**config.mk**
```make
export PLATFORM = asap7
export DESIGN_NAME = bcd_to_bin_seq
export DESIGN_NICKNAME = d
export VERILOG_FILES = /design/src/rtl/bcd_to_bin_seq.sv
export SDC_FILE = /design/constraint.sdc
export NUM_CORES = 1
export LEC_CHECK = 0
export ABC_AREA = 1
export CORE_MARGIN = 2
export CORE_UTILIZATION = 40
export CORNER = BC
export CTS_CLUSTER_SIZE = 40
export DETAILED_ROUTE_END_ITERATION = 8
export DONT_BUFFER_PORTS = 1
export PLACE_DENSITY_LB_ADDON = 0.05
export SYNTH_ARGS = -nofsm -noshare
export SYNTH_HDL_FRONTEND = slang
export SYNTH_SLANG_ARGS = --single-unit
```
**constraint.sdc**
```tcl
# times in ps, capacitances in fF
create_clock -name clk -period 320 [get_ports clk]
set_input_delay 48 -clock clk [delete_from_list [all_inputs] [get_ports clk]]
set_output_delay 48 -clock clk [all_outputs]
set_load 0.5 [all_outputs]
```
**src/rtl/bcd_to_bin_seq.sv**
```systemverilog
// Sequential BCD-to-binary converter: one digit per clock, MSD first,
// acc = acc*10 + digit, with sticky invalid-digit / overflow error.
module bcd_to_bin_seq #(
  parameter int DIGITS = 3,
  parameter int OUT_W  = 10
) (
  input  logic                  clk,
  input  logic                  rst,
  input  logic                  start,
  input  logic [4*DIGITS-1:0]   bcd_in,
  output logic                  busy,
  output logic                  done,
  output logic                  err,
  output logic [OUT_W-1:0]      bin_out
);

  localparam int ACC_W = OUT_W + 4;
  localparam int CNT_W = (DIGITS > 1) ? $clog2(DIGITS) : 1;
  localparam logic [CNT_W-1:0] LAST_CNT = CNT_W'(DIGITS - 1);

  typedef enum logic [0:0] {
    IDLE = 1'b0,
    CONV = 1'b1
  } state_t;

  // acc*10 + digit built from shifts; the four guard bits keep it from wrapping
  function automatic logic [ACC_W-1:0] mul10_add(input logic [ACC_W-1:0] acc,
                                                 input logic [3:0]       digit);
    mul10_add = (acc << 3'd3) + (acc << 3'd1) + {{OUT_W{1'b0}}, digit};
  endfunction

  function automatic logic digit_invalid(input logic [3:0] digit);
    digit_invalid = (digit > 4'd9);
  endfunction

  state_t                state_r, state_s;
  logic [4*DIGITS-1:0]   shift_r, shift_s;
  logic [ACC_W-1:0]      acc_r, acc_s;
  logic [CNT_W-1:0]      cnt_r, cnt_s;
  logic                  sticky_r, sticky_s;
  logic [OUT_W-1:0]      bin_r, bin_s;
  logic                  err_r, err_s;
  logic                  done_r, done_s;

  logic [3:0]            digit_s;
  logic [ACC_W-1:0]      next_s;
  logic                  bad_digit_s;
  logic                  ovf_s;

  // Datapath for the digit currently at the top of the shift register
  always_comb begin
    digit_s     = shift_r[4*DIGITS-1 -: 4];
    next_s      = mul10_add(acc_r, digit_s);
    bad_digit_s = digit_invalid(digit_s);
    ovf_s       = (next_s[ACC_W-1:OUT_W] != 4'd0);
  end

  // Next-state and next-register logic
  always_comb begin
    state_s  = state_r;
    shift_s  = shift_r;
    acc_s    = acc_r;
    cnt_s    = cnt_r;
    sticky_s = sticky_r;
    bin_s    = bin_r;
    err_s    = err_r;
    done_s   = 1'b0;
    case (state_r)
      IDLE: begin
        if (start) begin
          shift_s  = bcd_in;
          acc_s    = '0;
          sticky_s = 1'b0;
          cnt_s    = LAST_CNT;
          state_s  = CONV;
        end else begin
          state_s  = IDLE;
        end
      end
      CONV: begin
        shift_s  = shift_r << 3'd4;
        acc_s    = next_s;
        sticky_s = sticky_r | bad_digit_s | ovf_s;
        if (cnt_r == '0) begin
          cnt_s   = '0;
          bin_s   = sticky_s ? {OUT_W{1'b1}} : next_s[OUT_W-1:0];
          err_s   = sticky_s;
          done_s  = 1'b1;
          state_s = IDLE;
        end else begin
          cnt_s   = cnt_r - CNT_W'(1);
          state_s = CONV;
        end
      end
      default: begin
        state_s = IDLE;
      end
    endcase
  end

  // State and datapath registers with synchronous reset
  always_ff @(posedge clk) begin
    if (rst) begin
      state_r  <= IDLE;
      shift_r  <= '0;
      acc_r    <= '0;
      cnt_r    <= '0;
      sticky_r <= 1'b0;
      bin_r    <= '0;
      err_r    <= 1'b0;
      done_r   <= 1'b0;
    end else begin
      state_r  <= state_s;
      shift_r  <= shift_s;
      acc_r    <= acc_s;
      cnt_r    <= cnt_s;
      sticky_r <= sticky_s;
      bin_r    <= bin_s;
      err_r    <= err_s;
      done_r   <= done_s;
    end
  end

  assign busy    = (state_r == CONV);
  assign done    = done_r;
  assign err     = err_r;
  assign bin_out = bin_r;

endmodule
```
# [Word-level counts from Yosys, hierarchy flattened]
# Cells that the tools add are included.
[totals] word_cells=34 register_bits=41 output_inout_bits=13 inputBits=15
[classes] n_eq_ne=1 n_mux=14 n_bitwise=3 addsub=3 order_cmp=1 n_reduce_logical=4
[op_table] cell="13-bit one-hot mux with 2 select lines" count=1
[op_table] cell="12-bit one-hot mux with 2 select lines" count=1
[op_table] cell="14-bit adder" count=1
[op_table] cell="14-bit by 4-bit adder with 14-bit output" count=1
[op_table] cell="13-bit two-way mux" count=1
[op_table] cell="12-bit two-way mux" count=1
[op_table] cell="10-bit two-way mux" count=1
[op_table] cell="4-bit > comparator, second input constant" count=1
[op_table] cell="1-bit two-way mux" count=4
[op_table] cell="2-bit two-way mux" count=2
[op_table] cell="1-bit one-hot mux with 2 select lines" count=2
[op_table] cell="2-bit one-hot mux with 2 select lines" count=1
[op_table] cell="4-bit nonzero test" count=1
[op_table] cell="2-bit logical NOT" count=1
[op_table] cell="2-bit inequality test, second input constant" count=1
[op_table] cell="1-bit OR" count=2
[op_table] cell="2-bit AND reduction" count=1
[op_table] cell="2-bit OR reduction" count=1
[op_table] cell="2-bit by 1-bit subtractor with 2-bit output, second input constant" count=1
[op_table] cell="1-bit inverter" count=1

# [Depth between registers and ports, before layout]
# Gate-level depths: netlist of the first run.
[depth] ltp_word=5 depth_mapped=15 ltp_nobuf=13

# [Least setup slack after synthesis of the first run]
# Ideal clock, no wire load.
[synth_path] kind="register to register" start="register acc_r[2]" end="register bin_r[1] (netlist: bin_out[1])" t_arrival_ps=287.2 period_less_slack_ps=302.6 setup_ps=15.3 n_path_buf=1 path_stages_with_launch=12 path_slack_ps=17.4 required_ps=304.7 path_cell_list="DFFHQNx1 -> FAx1 -> FAx1 -> INVx1 -> NAND3x1 -> AOI21x1 -> INVx2 -> AOI21x1 -> OAI21x1 -> NOR2x2 -> BUFx6f -> AOI21x1"
[synth_between] elab_chain_len=5
[synth_lines] element="from (decl)" line_no="38" source="logic [ACC_W-1:0] acc_r, acc_s;"
[synth_lines] element="from (signal assigned)" line_no="115" source="acc_r <= acc_s;"
[synth_lines] element="14-bit adder" line_no="29" source="mul10_add = (acc << 3'd3) + (acc << 3'd1) + {{OUT_W{1'b0}}, digit};"
[synth_lines] element="14-bit by 4-bit adder with 14-bit output" line_no="29"
[synth_lines] element="4-bit nonzero test" line_no="55" source="ovf_s = (next_s[ACC_W-1:OUT_W] != 4'd0);"
[synth_lines] element="1-bit OR" line_no="83" source="sticky_s = sticky_r | bad_digit_s | ovf_s;"
[synth_lines] element="10-bit two-way mux" line_no="86" source="bin_s = sticky_s ? {OUT_W{1'b1}} : next_s[OUT_W-1:0];"
[synth_lines] element="to (signal assigned)" line_no="118" source="bin_r <= bin_s;"
[synth_lines] element="to (decl)" line_no="41" source="logic [OUT_W-1:0] bin_r, bin_s;"
# Every way passes these cells.
# A chain may end at the register's enable or synchronous reset.

# [Worst setup path in the final report of the first run]
[layout_path] start="register acc_r[0]" end="register bin_r[6] (netlist: bin_out[6])"
[layout_between] elab_chain_len=5
[layout_lines] element="14-bit adder (*)" line_no="29"
[layout_lines] element="14-bit by 4-bit adder with 14-bit output (*)" line_no="29"
[layout_lines] element="4-bit nonzero test" line_no="55"
[layout_lines] element="1-bit OR" line_no="83"
[layout_lines] element="10-bit two-way mux (*)" line_no="86"
# Every way passes the cells marked *; elsewhere a longest branch is shown, timed or not.

==> results of run 1 <==
## repair_timing
action                                  CTS  global route
endpoints found under the setup margin   11             0
setup buffers                             1             0
hold buffers                              1             0
endpoints found under the hold margin     2             0
## power by group
| part | switching [mW] | internal, mW |
|---|---|---|
| Sequential | 0.00752 | 0.206 |
| Clock | 0.0705 | 0.105 |
| Combinational | 0.0371 | 0.0295 |
| Total | 0.115 | 0.341 |
## path summary, 6_finish.rpt
kind	startpoint	to	slack, ps	cells past startpoint
max	acc_r[0]$_SDFFE_PP0P_	bin_out[6]$_SDFFE_PP0P_	21	11
min	rst	bin_out[5]$_SDFFE_PP0P_	8	2
min reg2reg	bin_out[8]$_SDFFE_PP0P_	bin_out[8]$_SDFFE_PP0P_	46	2
max reg2reg	acc_r[0]$_SDFFE_PP0P_	bin_out[6]$_SDFFE_PP0P_	21	11
## sequential cells by signal, summed over array words and instances, names as in the netlist
name	count
busy	1
acc_r	13
bin_out	10
cnt_r	2
done	1
sticky_r	1
err	1
shift_r	12
## final cells by class
class	instances	area (um2)
inverter	75	3.32
multi-input combinational	229	25.7
tap	74	2.16
sequential	41	12.0
fill	569	56.7
timing repair buffer	10	0.860
clock buffer	8	1.27
## metrics by stage
step / setup TNS (ps) / hold WS (ps) / utilization (%)
floorplan: 0 / 43.0 / -
global placement: 0 / 45.0 / 43.0
detailed placement: -0.391 / 45.0 / 43.0
CTS: 0 / 6.36 / 44.4
global route: 0 / 4.13 / 44.4
finish: 0 / 7.50 / 44.4
## synth_stat cells, types with 2 or more instances
| cell type | instances |
|---|---|
| XNOR2x2 | 4 |
| NOR2x1 | 40 |
| AO22x1 | 16 |
| NAND3x1 | 3 |
| BUFx6f | 4 |
| AOI21x1 | 24 |
| XOR2x2 | 29 |
| NOR2x2 | 2 |
| AOI22x1 | 2 |
| NOR3x1 | 2 |
| AND2x2 | 33 |
| NAND2x1 | 24 |
| AND3x1 | 3 |
| DFFHQNx1 | 41 |
| AO21x1 | 19 |
| OA21x2 | 4 |
| OAI21x1 | 13 |
| INVx2 | 3 |
| BUFx2 | 11 |
| INVx1 | 72 |
| AO221x1 | 3 |
| FAx1 | 3 |
## layer usage
metal / wire length, um / GRT usage (%)
M2: 352 / 10.4
M3: 371 / 9.29
M4: 50 / 2.16
M5: 18 / 1.08
M6: 0 / 0
M7: 0 / 0
## cells by family (layout without fill, tap and decap cells)
group,count (synthesis),count (layout),synth area share [%]
compound gates,82,82,22.0
xor+xnor,35,35,13.3
fa+ha+maj,3,3,1.45
buf+inv,90,93,11.1
flops,41,41,28.2
simple gates,109,109,23.8
## worst max-delay path: stages, from the launching register on
cell	delay, ps
DFFHQNx1	55
FAx1	45
BUFx3	20
FAx1	28
INVx1	19
NAND3x1	22
AOI21x1	14
INVx2	8
AOI21x1	9
OAI21x1	17
NOR2x2	27
AOI21x1	14
==> results by group, run 1 <==
Status
  – Status: finished, final reports clean

Timing
  – Final period util: 93.4%
  – Final hold vios: 0
  – Relative slew slack: 67.7%
  – Setup Viol. Count Final: 0
  – Final WS setup: 21.2 ps
  – Clock skew: 4.65 ps
  – Max-slew violation count: 0
  – Fmax: 3.35 GHz
  – Post-layout min period: 299 ps
  – Actual slew at the worst max-slew pin: 103 ps
  – RSZ-0062 raised after global routing: no

Detailed routing
  – Vias: 2,602
  – Ratio of routed vias to standard cells: 5.95
  – Routed len/inst: 1.81 um
  – Total iterations of the first detailed-routing run: 2
  – Final ANT Viol Nets: 0
  – WL final: 793 um
  – # DRC: 0
  – First DRT Iteration DRCs: 42

Logic synthesis
  – Syn Area/Cell: 0.118 um2
  – FF+latch count, synth: 41
  – Net Count, Synth: 378
  – Main synth FF type: DFFHQNx1
  – Post-synth top area cell: DFFHQNx1
  – Distinct cell type count after synthesis: 27
  – Synth Instances: 360
  – Yosys top cell area share: 28.2%
  – Asr flop ratio synth: 0%
  – Synth top area cells: DFFHQNx1 (28%), XOR2x2 (11%), NOR2x1 (8.3%), INVx1 (7.4%), AND2x2 (6.8%)
  – Synthesized cell area: 42.3 um2
  – Synth warn: 1
  – Post-synthesis sequential area ratio: 28.2%

GRT
  – Total GRT Usage: 4.73%
  – First-pass GRT wire length: 1260 um
  – Vias in the first global route: 2,560
  – GRT overflow: 0
  – Largest net degree at the start of global routing: 27

Critical path
  – WS Path Type: flip-flop to flip-flop
  – Crit path launch type: flip-flop
  – Worst Path Arrival: 329 ps
  – CP max FO: 11
  – Critical Path RT: 350 ps
  – Critical Path Sink Type: flip-flop

Floorplanning
  – Die height: 14.3 um
  – Die area: 204 um2
  – Die Width: 14.3 um
  – Cell row count: 37
  – I/O pin total: 28
  – Initial Util: 41.5%
  – Core Region: 102 um2

Power
  – PD cells: 10,100 nW/um2
  – VDD IR max: 4260 uV
  – Leakage power: 28.5 nW
  – Tot Pwr: 0.456 mW

Flow run
  – Max cap viols: 0

Clock tree
  – Clock insertion delay at the later pin of the skew report: 42 ps
  – CTS tree: done
  – # resized after CTS: 0
  – CTS clk-pin slew, worst paths: 32 ps
  – Num Clock Sinks: 41
  – H-tree levels: 2
  – CTS root buf: BUFx2
  – TritonCTS Buffers: 5
  – Clock Tree Buf Depth: 2

Final layout
  – Area grow syn2layout: 6.85%
  – Non-Filler Instances: 437
  – Most frequent cells in the layout: INVx1 (72), DFFHQNx1 (41), NOR2x1 (40)
  – Design area: 45.2 um2
  – Layout cell share with drive strength beyond 1: 25.9%
  – Commonest non-fill, non-tap cell in the layout: INVx1
  – Antenna diode count: 0
  – Nets@finish: 380

Place
  – Area after DPL: 43.8 um2
  – Placed cell count: 427
  – Port Buf Inserts: 0
  – Dpl ws: -0.345 ps
  – Post-DP HPWL: 623 um
  – Routability cong.: 0.545

Min path
  – Worst hold path class: input port to flip-flop
Note: power is estimated with default switching activity, not from simulation.
==> run 2, diff against run 1 <==
--- a/config.mk
+++ b/config.mk
@@ -12,6 +12,7 @@
 export CTS_CLUSTER_SIZE = 40
 export DETAILED_ROUTE_END_ITERATION = 8
 export DONT_BUFFER_PORTS = 1
+export MAX_ROUTING_LAYER = M5
 export PLACE_DENSITY_LB_ADDON = 0.05
 export SYNTH_ARGS = -nofsm -noshare
 export SYNTH_HDL_FRONTEND = slang
==> constraint.sdc (replaced) <==
# times in ps, capacitances in fF
create_clock -name clk -period 255 [get_ports clk]
set_input_delay 38.25 -clock clk [delete_from_list [all_inputs] [get_ports clk]]
set_output_delay 38.25 -clock clk [all_outputs]
set_load 0.5 [all_outputs]
==> run 2 against run 1 <==
  * The flow now finishes with violations (negative setup slack)
  * Combinational power is 48% higher
  * Sequential share of layout area is 2.0 points lower
  * Non-clock buffer count is 45 higher
  * Flip-flop and latch count stayed put
  * Core utilization is 3.8 points higher
  * Clock skew is 0.77 ps lower
  * Critical path depth is 2 higher
  * Wire length is 1.6% higher
  * Global-route usage is 1.6 points higher
  * Critical path type unchanged
  * Largest cell class unchanged
  * Largest power group unchanged
==> results by group, run 2 (synthesis results as in run 1) <==
Status
  – Status: finished, violations left
  – Failing checks: negative setup slack

Place
  – Area after DPL: 46.5 um2 (+6.2%)
  – Port Buf Inserts: 0 (unchanged)
  – Post-DP HPWL: 640 um (+2.7%)
  – Dpl ws: -45.5 ps (-45.2 ps)
  – Routability cong.: 0.576 (+5.6%)
  – Placed cell count: 457 (+7.0%)

Clock tree
  – H-tree levels: 2 (unchanged)
  – TritonCTS Buffers: 5 (unchanged)
  – CTS tree: done
  – Num Clock Sinks: 41 (unchanged)
  – Clock insertion delay at the later pin of the skew report: 41 ps (about the same)
  – CTS clk-pin slew, worst paths: 29 ps (-3 ps)
  – Clock Tree Buf Depth: 2 (unchanged)
  – CTS root buf: BUFx2

Final layout
  – Nets@finish: 426 (+12%)
  – Commonest non-fill, non-tap cell in the layout: INVx1
  – Antenna diode count: 0 (unchanged)
  – Area grow syn2layout: 16.0%
  – Core Util, Final: 48.2% (+3.8 points)
  – Most frequent cells in the layout: INVx1 (72), BUFx3 (45), NOR2x1 (39), DFFHQNx1 (39), AND2x2 (33)
  – Layout cell share with drive strength beyond 1: 35.0% (+9.1 points)
  – Non-Filler Instances: 483 (+11%)
  – Max reg flops: 13 (unchanged)
  – Sequential cell area: 12.0 um2 (+0.24%)
  – Layout fillers: 576 (+1.2%)
  – Largest Register: acc_r
  – Design area: 49.1 um2 (+8.6%)
  – Total area of multi-input combinational cells: 25.9 um2 (+0.80%)

Power
  – Comb power frac: 18.2% (+3.6 points)
  – Net Switching: 0.146 mW (+27%)
  – PD cells: 11,000 nW/um2 (+9.4%)
  – Part of the power in registers: 49.0% (+2.2 points)
  – Switching share of power: 27.0% (+1.7 points)
  – Clock network power share: 32.8% (-5.8 points)
  – VDD IR max: 5560 uV (+31%)
  – Pint: 0.395 mW (+16%)
  – Leakage power: 34.0 nW (+19%)

Detailed routing
  – Wire length on M2: 363 um (+3.1%)
  – WL M4: 54 um (+8.0%)
  – # DRC: 0 (unchanged)
  – Vias: 2,735 (+5.1%)
  – Routed len/inst: 1.67 um (-8.0%)
  – First DRT Iteration DRCs: 23 (-45%)
  – Ratio of routed vias to standard cells: 5.66 (-4.9%)
  – M3 wire len: 368 um (-0.81%)
  – WL final: 806 um (+1.6%)
  – Total iterations of the first detailed-routing run: 2 (unchanged)
  – Final ANT Viol Nets: 0 (unchanged)

Timing
  – RSZ-0062 raised after global routing: yes
  – Setup Viol. Count Final: 17 (+17)
  – Max-slew violation count: 0 (unchanged)
  – Post-layout min period: 278 ps (-20.9 ps)
  – Final period util: 109% (+16 points)
  – Final hold vios: 0 (unchanged)
  – Relative slew slack: 69.1% (+1.4 points)
  – Hold_ws: 0.737 ps (-6.77 ps)
  – Fmax: 3.60 GHz (+7.5%)
  – Actual slew at the worst max-slew pin: 98.7 ps (-4.63 ps)
  – Clock skew: 3.87 ps (-0.772 ps)
  – Final WS setup: -22.9 ps (-44.1 ps)

GRT
  – First-pass GRT wire length: 1330 um (+5.6%)
  – GRT overflow: 0 (unchanged)
  – Total GRT Usage: 6.37% (+1.6 points)
  – Largest net degree at the start of global routing: 28 (+3.7%)
  – Vias in the first global route: 2,722 (+6.3%)

Critical path
  – Worst Setup EP: bin_out[8]$_SDFFE_PP0P_
  – Slack of the worst reg-to-reg path: -23 ps (-44 ps)
  – Critical Path Sink Type: flip-flop
  – CP Launch Point: acc_r[2]$_SDFFE_PP0P_
  – R2R Path Start: acc_r[2]$_SDFFE_PP0P_
  – Reg2reg end: bin_out[8]$_SDFFE_PP0P_
  – Critical Path RT: 286 ps (-64 ps)
  – Worst Path Arrival: 309 ps (-20 ps)
  – WS Path Type: flip-flop to flip-flop
  – R2r worst-path depth: 13 (+2)
  – CP max FO: 6 (-5)
  – Crit path launch type: flip-flop

Floorplanning
  – Core Region: 102 um2 (unchanged)
  – Initial Util: 41.5% (unchanged)
  – Die height: 14.3 um (unchanged)
  – Cell row count: 37 (unchanged)
  – Die Width: 14.3 um (unchanged)
  – Die area: 204 um2 (unchanged)
  – I/O pin total: 28 (unchanged)

Flow run
  – Max cap viols: 0 (unchanged)

Min path
  – Worst hold path class: input port to flip-flop
## run 2: power by group through the flow
stage	registers (mW)	logic [mW]	clock network (mW)
after floorplan	0.275	0.0796	0
after global routing	0.266	0.105	0.187
after global placement	0.275	0.0921	0
after CTS	0.265	0.0997	0.181
after detailed placement	0.275	0.0923	0
final	0.265	0.0985	0.178
## run 2: repair_timing
action                                  CTS  global route
resized for setup                         2             1
gates cloned                              1             0
hold endpoints to repair                  9             0
setup buffers                             6             3
endpoints found under the setup margin   20            19
hold buffers                              8             0
pin swaps                                 6             5
## run 2: per-stage QoR
step,power [mW],setup TNS [ps]
global route,0.558,-555
global placement,0.367,-640
finish,0.541,-270
detailed placement,0.367,-691
floorplan,0.354,-560
CTS,0.546,-290
## run 2: critical path, cell delays in order (launching register included)
cell	delay (ps)
DFFHQNx2	48
BUFx4f	19
NOR2x2	10
FAx1	40
INVx1	18
NAND2x1	16
NOR2x1	12
NAND2x1	15
AOI21x1	12
INVx1	10
AOI21x1	8
OAI21x1	22
NOR2x2	22
AOI21x1	12
## run 2: final cells by class
cell class,instances,area share (%)
Multi-Input combinational cell,230,52.7
Clock buffer,7,1.87
Clock inverter,1,0.148
Inverter,75,6.77
Tap cell,74,4.39
Timing Repair Buffer,55,9.74
Sequential cell,41,24.4
## run 2: how the worst min path moves through the flow
| stage | startpoint | slack [ps] | cells past startpoint | to |
|---|---|---|---|---|
| 5_1_grt | rst | 0.07 | 2 | bin_out[2]$_SDFFE_PP0P_ |
| 6_report | rst | 0.7 | 2 | bin_out[5]$_SDFFE_PP0P_ |
| 2_1_floorplan | bin_out[0]$_SDFFE_PP0P_ | 43 | 3 | bin_out[0]$_SDFFE_PP0P_ |
| 4_1_cts | rst | 0.2 | 2 | bin_out[5]$_SDFFE_PP0P_ |
| 3_3_place_gp | rst | 35 | 1 | sticky_r$_SDFFE_PP0P_ |
| 3_5_place_dp | rst | 35 | 1 | sticky_r$_SDFFE_PP0P_ |
## run 2: metal layers
| metal | up-vias | GRT usage, % | share of wire [%] |
|---|---|---|---|
| M3 | 77 | 9.48 | 46 |
| M2 | 1445 | 11.2 | 45 |
| M4 | 20 | 2.01 | 6.7 |
| M1 | 1193 | - | - |
| M7 | - | - | 0 |
| M6 | 0 | - | 0 |
| M5 | 0 | 1.03 | 2.5 |
==> run 3, diff against run 2 <==
--- a/config.mk
+++ b/config.mk
@@ -5,7 +5,7 @@
 export SDC_FILE = /design/constraint.sdc
 export NUM_CORES = 1
 export LEC_CHECK = 0
-export ABC_AREA = 1
+export CAP_MARGIN = 0
 export CORE_MARGIN = 2
 export CORE_UTILIZATION = 40
 export CORNER = BC
==> run 3 against run 2 <==
  * The flow finishes with violations (negative hold slack, negative setup slack)
  * Clock-buffer cell count unchanged
  * Core utilization increased by 0.86 points
  * Synthesized cell count decreased by 3.3%
  * Sequential share of layout area decreased by 0.55 points
  * Register-to-register slack got worse by 16 ps
  * Critical path depth decreased by 2
  * Non-clock buffer count increased by 12
  * Sequential power increased by 3%
  * Via count increased by 14%
  * Die area increased by 1.0%
  * Design area increased by 2.3%
  * Largest power group unchanged
  * Highest routed layer unchanged
==> results by group, run 3 <==
Power
  – Leakage power: 36.7 nW (+8.1%)
  – Pint: 0.393 mW (-0.61%)
  – Switching share of power: 28.8% (+1.8 points)
  – Comb power frac: 23.7% (+5.5 points)
  – Tot Pwr: 0.552 mW (+1.9%)
  – Net Switching: 0.159 mW (+8.5%)
  – Part of the power in registers: 49.6% (+0.6 points)
  – VDD IR max: 4410 uV (-21%)
  – PD cells: 11,000 nW/um2 (-0.45%)
  – Clock network power share: 26.7% (-6.1 points)

Clock tree
  – CTS root buf: BUFx2
  – Num Clock Sinks: 41 (unchanged)
  – TritonCTS Buffers: 5 (unchanged)
  – CTS tree: done
  – Clock insertion delay at the later pin of the skew report: 41 ps (about the same)
  – H-tree levels: 2 (unchanged)
  – CTS clk-pin slew, worst paths: 32 ps (+3 ps)
  – Clock Tree Buf Depth: 2 (unchanged)

Critical path
  – WS Path Type: flip-flop to flip-flop
  – Critical path, cell by cell: FAx1 -> BUFx3 -> FAx1 -> INVx1 -> OA211x2 -> AOI21x1 -> AO221x2 -> OAI22x1 -> XOR2x2 -> OR2x2 -> OA211x2
  – CP max FO: 7 (+1)
  – Largest delay share family, worst path: compound AO/OA/AOI/OAI gates
  – Critical Path RT: 287 ps (about the same)
  – Critical Path Sink Type: flip-flop
  – R2r worst-path depth: 11 (-2)
  – Reg2reg end: sticky_r$_SDFFE_PP0P_
  – Worst path bufs/invs: 2 (-1)
  – Crit path largest cell delay: 49 ps (about the same)
  – Crit path launch type: flip-flop
  – Worst Path Arrival: 325 ps (+16 ps)
  – Slack of the worst reg-to-reg path: -39 ps (-16 ps)
  – R2R Path Start: acc_r[0]$_SDFFE_PP0P_
  – Crit-path slowest cell: DFFHQNx2

GRT
  – GRT overflow: 0 (unchanged)
  – Total GRT Usage: 7.01% (+0.64 points)
  – Vias in the first global route: 2,956 (+8.6%)
  – First-pass GRT wire length: 1470 um (+11%)
  – Largest net degree at the start of global routing: 33 (+18%)

Timing
  – Actual slew at the worst max-slew pin: 84.6 ps (-14.1 ps)
  – RSZ-0062 raised after global routing: yes
  – Final WS setup: -38.8 ps (-15.9 ps)
  – Final period util: 115% (+6.2 points)
  – Relative slew slack: 73.6% (+4.4 points)
  – Max-slew violation count: 0 (unchanged)
  – Fmax: 3.40 GHz (-5.4%)
  – Post-layout min period: 294 ps (+15.9 ps)
  – Final hold vios: 7 (+7)
  – Setup Viol. Count Final: 19 (+2)
  – Clock skew: 4.73 ps (+0.857 ps)
  – Hold_ws: -7.85 ps (-8.59 ps)

Detailed routing
  – Routed len/inst: 1.99 um (+19%)
  – WL final: 938 um (+16%)
  – First DRT Iteration DRCs: 54 (+130%)
  – Total iterations of the first detailed-routing run: 4 (+2)
  – # DRC: 0 (unchanged)
  – Final ANT Viol Nets: 0 (unchanged)
  – Ratio of routed vias to standard cells: 6.63 (+17%)
  – Vias: 3,131 (+14%)

Place
  – Port Buf Inserts: 0 (unchanged)
  – Dpl ws: -50.1 ps (-4.54 ps)
  – Post-DP HPWL: 664 um (+3.8%)
  – Routability cong.: 0.581 (+0.96%)

Final layout
  – Antenna diode count: 0 (unchanged)
  – Nets@finish: 415 (-2.6%)
  – Largest Register: acc_r
  – Commonest non-fill, non-tap cell in the layout: BUFx3
  – Max reg flops: 13 (unchanged)
  – Total area of multi-input combinational cells: 27.9 um2 (+7.8%)
  – Layout cell share with drive strength beyond 1: 44.2% (+9.3 points)
  – Layout fillers: 554 (-3.8%)
  – Most frequent cells in the layout: BUFx3 (44), DFFHQNx1 (39), INVx1 (33)
  – Area grow syn2layout: 17.1%
  – Sequential cell area: 12.0 um2 (unchanged)

Floorplanning
  – Core Region: 102 um2 (+0.53%)
  – Die area: 206 um2 (+1.0%)
  – Initial Util: 41.9% (+0.35 points)
  – Cell row count: 37 (unchanged)
  – Die Width: 14.4 um (+0.50%)
  – Die height: 14.4 um (+0.50%)
  – I/O pin total: 28 (unchanged)

Logic synthesis
  – Synth warn: 1 (unchanged)
  – Post-synthesis simple-gate area fraction: 23.8% (about the same)
  – Largest family of logic cells by synthesized area: compound AO/OA/AOI/OAI gates
  – Asr flop ratio synth: 0% (unchanged)
  – Compound-gate portion of the synthesized area: 27.2% (+5.2 points)
  – Synth Instances: 348 (-3.3%)
  – Syn Area/Cell: 0.123 um2 (+4.9%)
  – Most frequent cell after synthesis: DFFHQNx1
  – Yosys top cell area share: 27.9% (-0.38 points)
  – Distinct cell type count after synthesis: 33 (+22%)
  – Top cells by count, synth: DFFHQNx1 (41), INVx1 (33), NAND2x1 (33), OR3x1 (28), OA211x2 (24)
  – Adder-Cell Fraction of Synth Area: 2.04% (+0.59 points)
  – Net Count, Synth: 366 (-3.2%)
  – XOR/XNOR share of the synthesized area: 10.2% (-3.1 points)
  – Post-synthesis sequential area ratio: 27.9% (-0.38 points)
  – FF+latch count, synth: 41 (unchanged)
  – Main synth FF type: DFFHQNx1
  – Synthesized cell area: 42.9 um2 (+1.4%)
  – Post-synth top area cell: DFFHQNx1
  – Synth top area cells: DFFHQNx1 (28%), NAND2x1 (6.7%), OA211x2 (6.5%), OR3x1 (5.7%), OA21x2 (5.0%)

Status
  – Failing checks: negative hold slack, negative setup slack
  – Status: finished, violations left

Min path
  – Hold Crit Start: rst
  – Worst Hold Path EP: acc_r[12]$_SDFFE_PP0P_
  – Worst hold path class: input port to flip-flop
  – Hold Path Depth: 1 (-1)

Flow run
  – Max cap viols: 0 (unchanged)
[run 3: cell count changes after synthesis, sizes merged, moves of 17 or more]
cell,delta
OA211,+24
INV,-41
XOR2,-18
OA21,+17
AND2,-24
OR3,+27
NOR2,-28
[run 3: kinds of logic (layout without fill, tap and decap cells)]
group,count (synthesis),count (layout)
compound gates,99,101
xor+xnor,27,28
fa+ha+maj,5,5
buf+inv,62,109
flops,41,41
simple gates,114,114
[run 3: final cells by class]
cell class	instances	area share, %
flip-flops and latches	41	23.9
inverters	34	2.99
clock inverters	1	0.145
multi-input cells	248	55.5
well taps	74	4.29
repair buffers	67	11.9
clock buffers	7	1.33
[run 3: metal layers]
layer | vias to the layer above | GRT usage [%] | wire, um
M1 | 1286 | - | -
M2 | 1715 | 12.3 | 399
M3 | 111 | 11.1 | 464
M4 | 19 | 1.70 | 57
M5 | 0 | 0.887 | 17
M6 | 0 | - | 0
M7 | - | - | 0
[run 3: how the worst max path moves through the flow]
stage | from | endpoint | depth (start not counted)
final | acc_r[0]$_SDFFE_PP0P_ | sticky_r$_SDFFE_PP0P_ | 11
after floorplan | acc_r[0]$_SDFFE_PP0P_ | bin_out[2]$_SDFFE_PP0P_ | 11
after detailed placement | shift_r[11]$_SDFFE_PP0P_ | bin_out[1]$_SDFFE_PP0P_ | 11
after CTS | acc_r[0]$_SDFFE_PP0P_ | sticky_r$_SDFFE_PP0P_ | 11
after global routing | acc_r[0]$_SDFFE_PP0P_ | sticky_r$_SDFFE_PP0P_ | 11
after global placement | shift_r[11]$_SDFFE_PP0P_ | bin_out[1]$_SDFFE_PP0P_ | 11
[run 3: power groups by stage]
| stage | Combinational [mW] | Sequential [mW] | Clock [mW] |
|---|---|---|---|
| after global routing | 0.137 | 0.275 | 0.156 |
| final | 0.131 | 0.274 | 0.147 |
| after global placement | 0.119 | 0.283 | 0 |
| after CTS | 0.126 | 0.274 | 0.149 |
| after floorplan | 0.105 | 0.283 | 0 |
| after detailed placement | 0.120 | 0.283 | 0 |
[run 3: stage by stage]
step	cell area, um2	instances	TNS [ps]	hold slack (ps)	utilization, %
2_1_floorplan	43.1	348	-898	38.1	-
3_3_place_gp	47.2	440	-609	37.4	46.0
4_1_cts	49.6	465	-501	-7.80	48.3
6_report	50.2	472	-492	-7.85	49.0
5_1_grt	50.2	472	-731	-8.65	49.0
3_5_place_dp	47.2	440	-643	37.5	46.0
[run 3: repair_timing]
item / 4_1_cts / 5_1_grt
hold buffers: 13 / 5
cloned: 3 / 0
setup buffers: 1 / 3
endpoints found under the hold margin: 19 / 12
pin swaps: 13 / 8
gates resized for setup: 5 / 4
endpoints found under the setup margin: 19 / 20
[run 3: worst reg2reg max path, delay by kind of cell (launching register included)]
family / cells / stage delay (ps)
AO/OA/AOI/OAI: 5 / 97
XOR/XNOR: 1 / 35
adder cells (fa/ha/maj): 2 / 50
AND/OR/NAND/NOR: 1 / 19
buffers and inverters: 2 / 35
flip-flops: 1 / 49
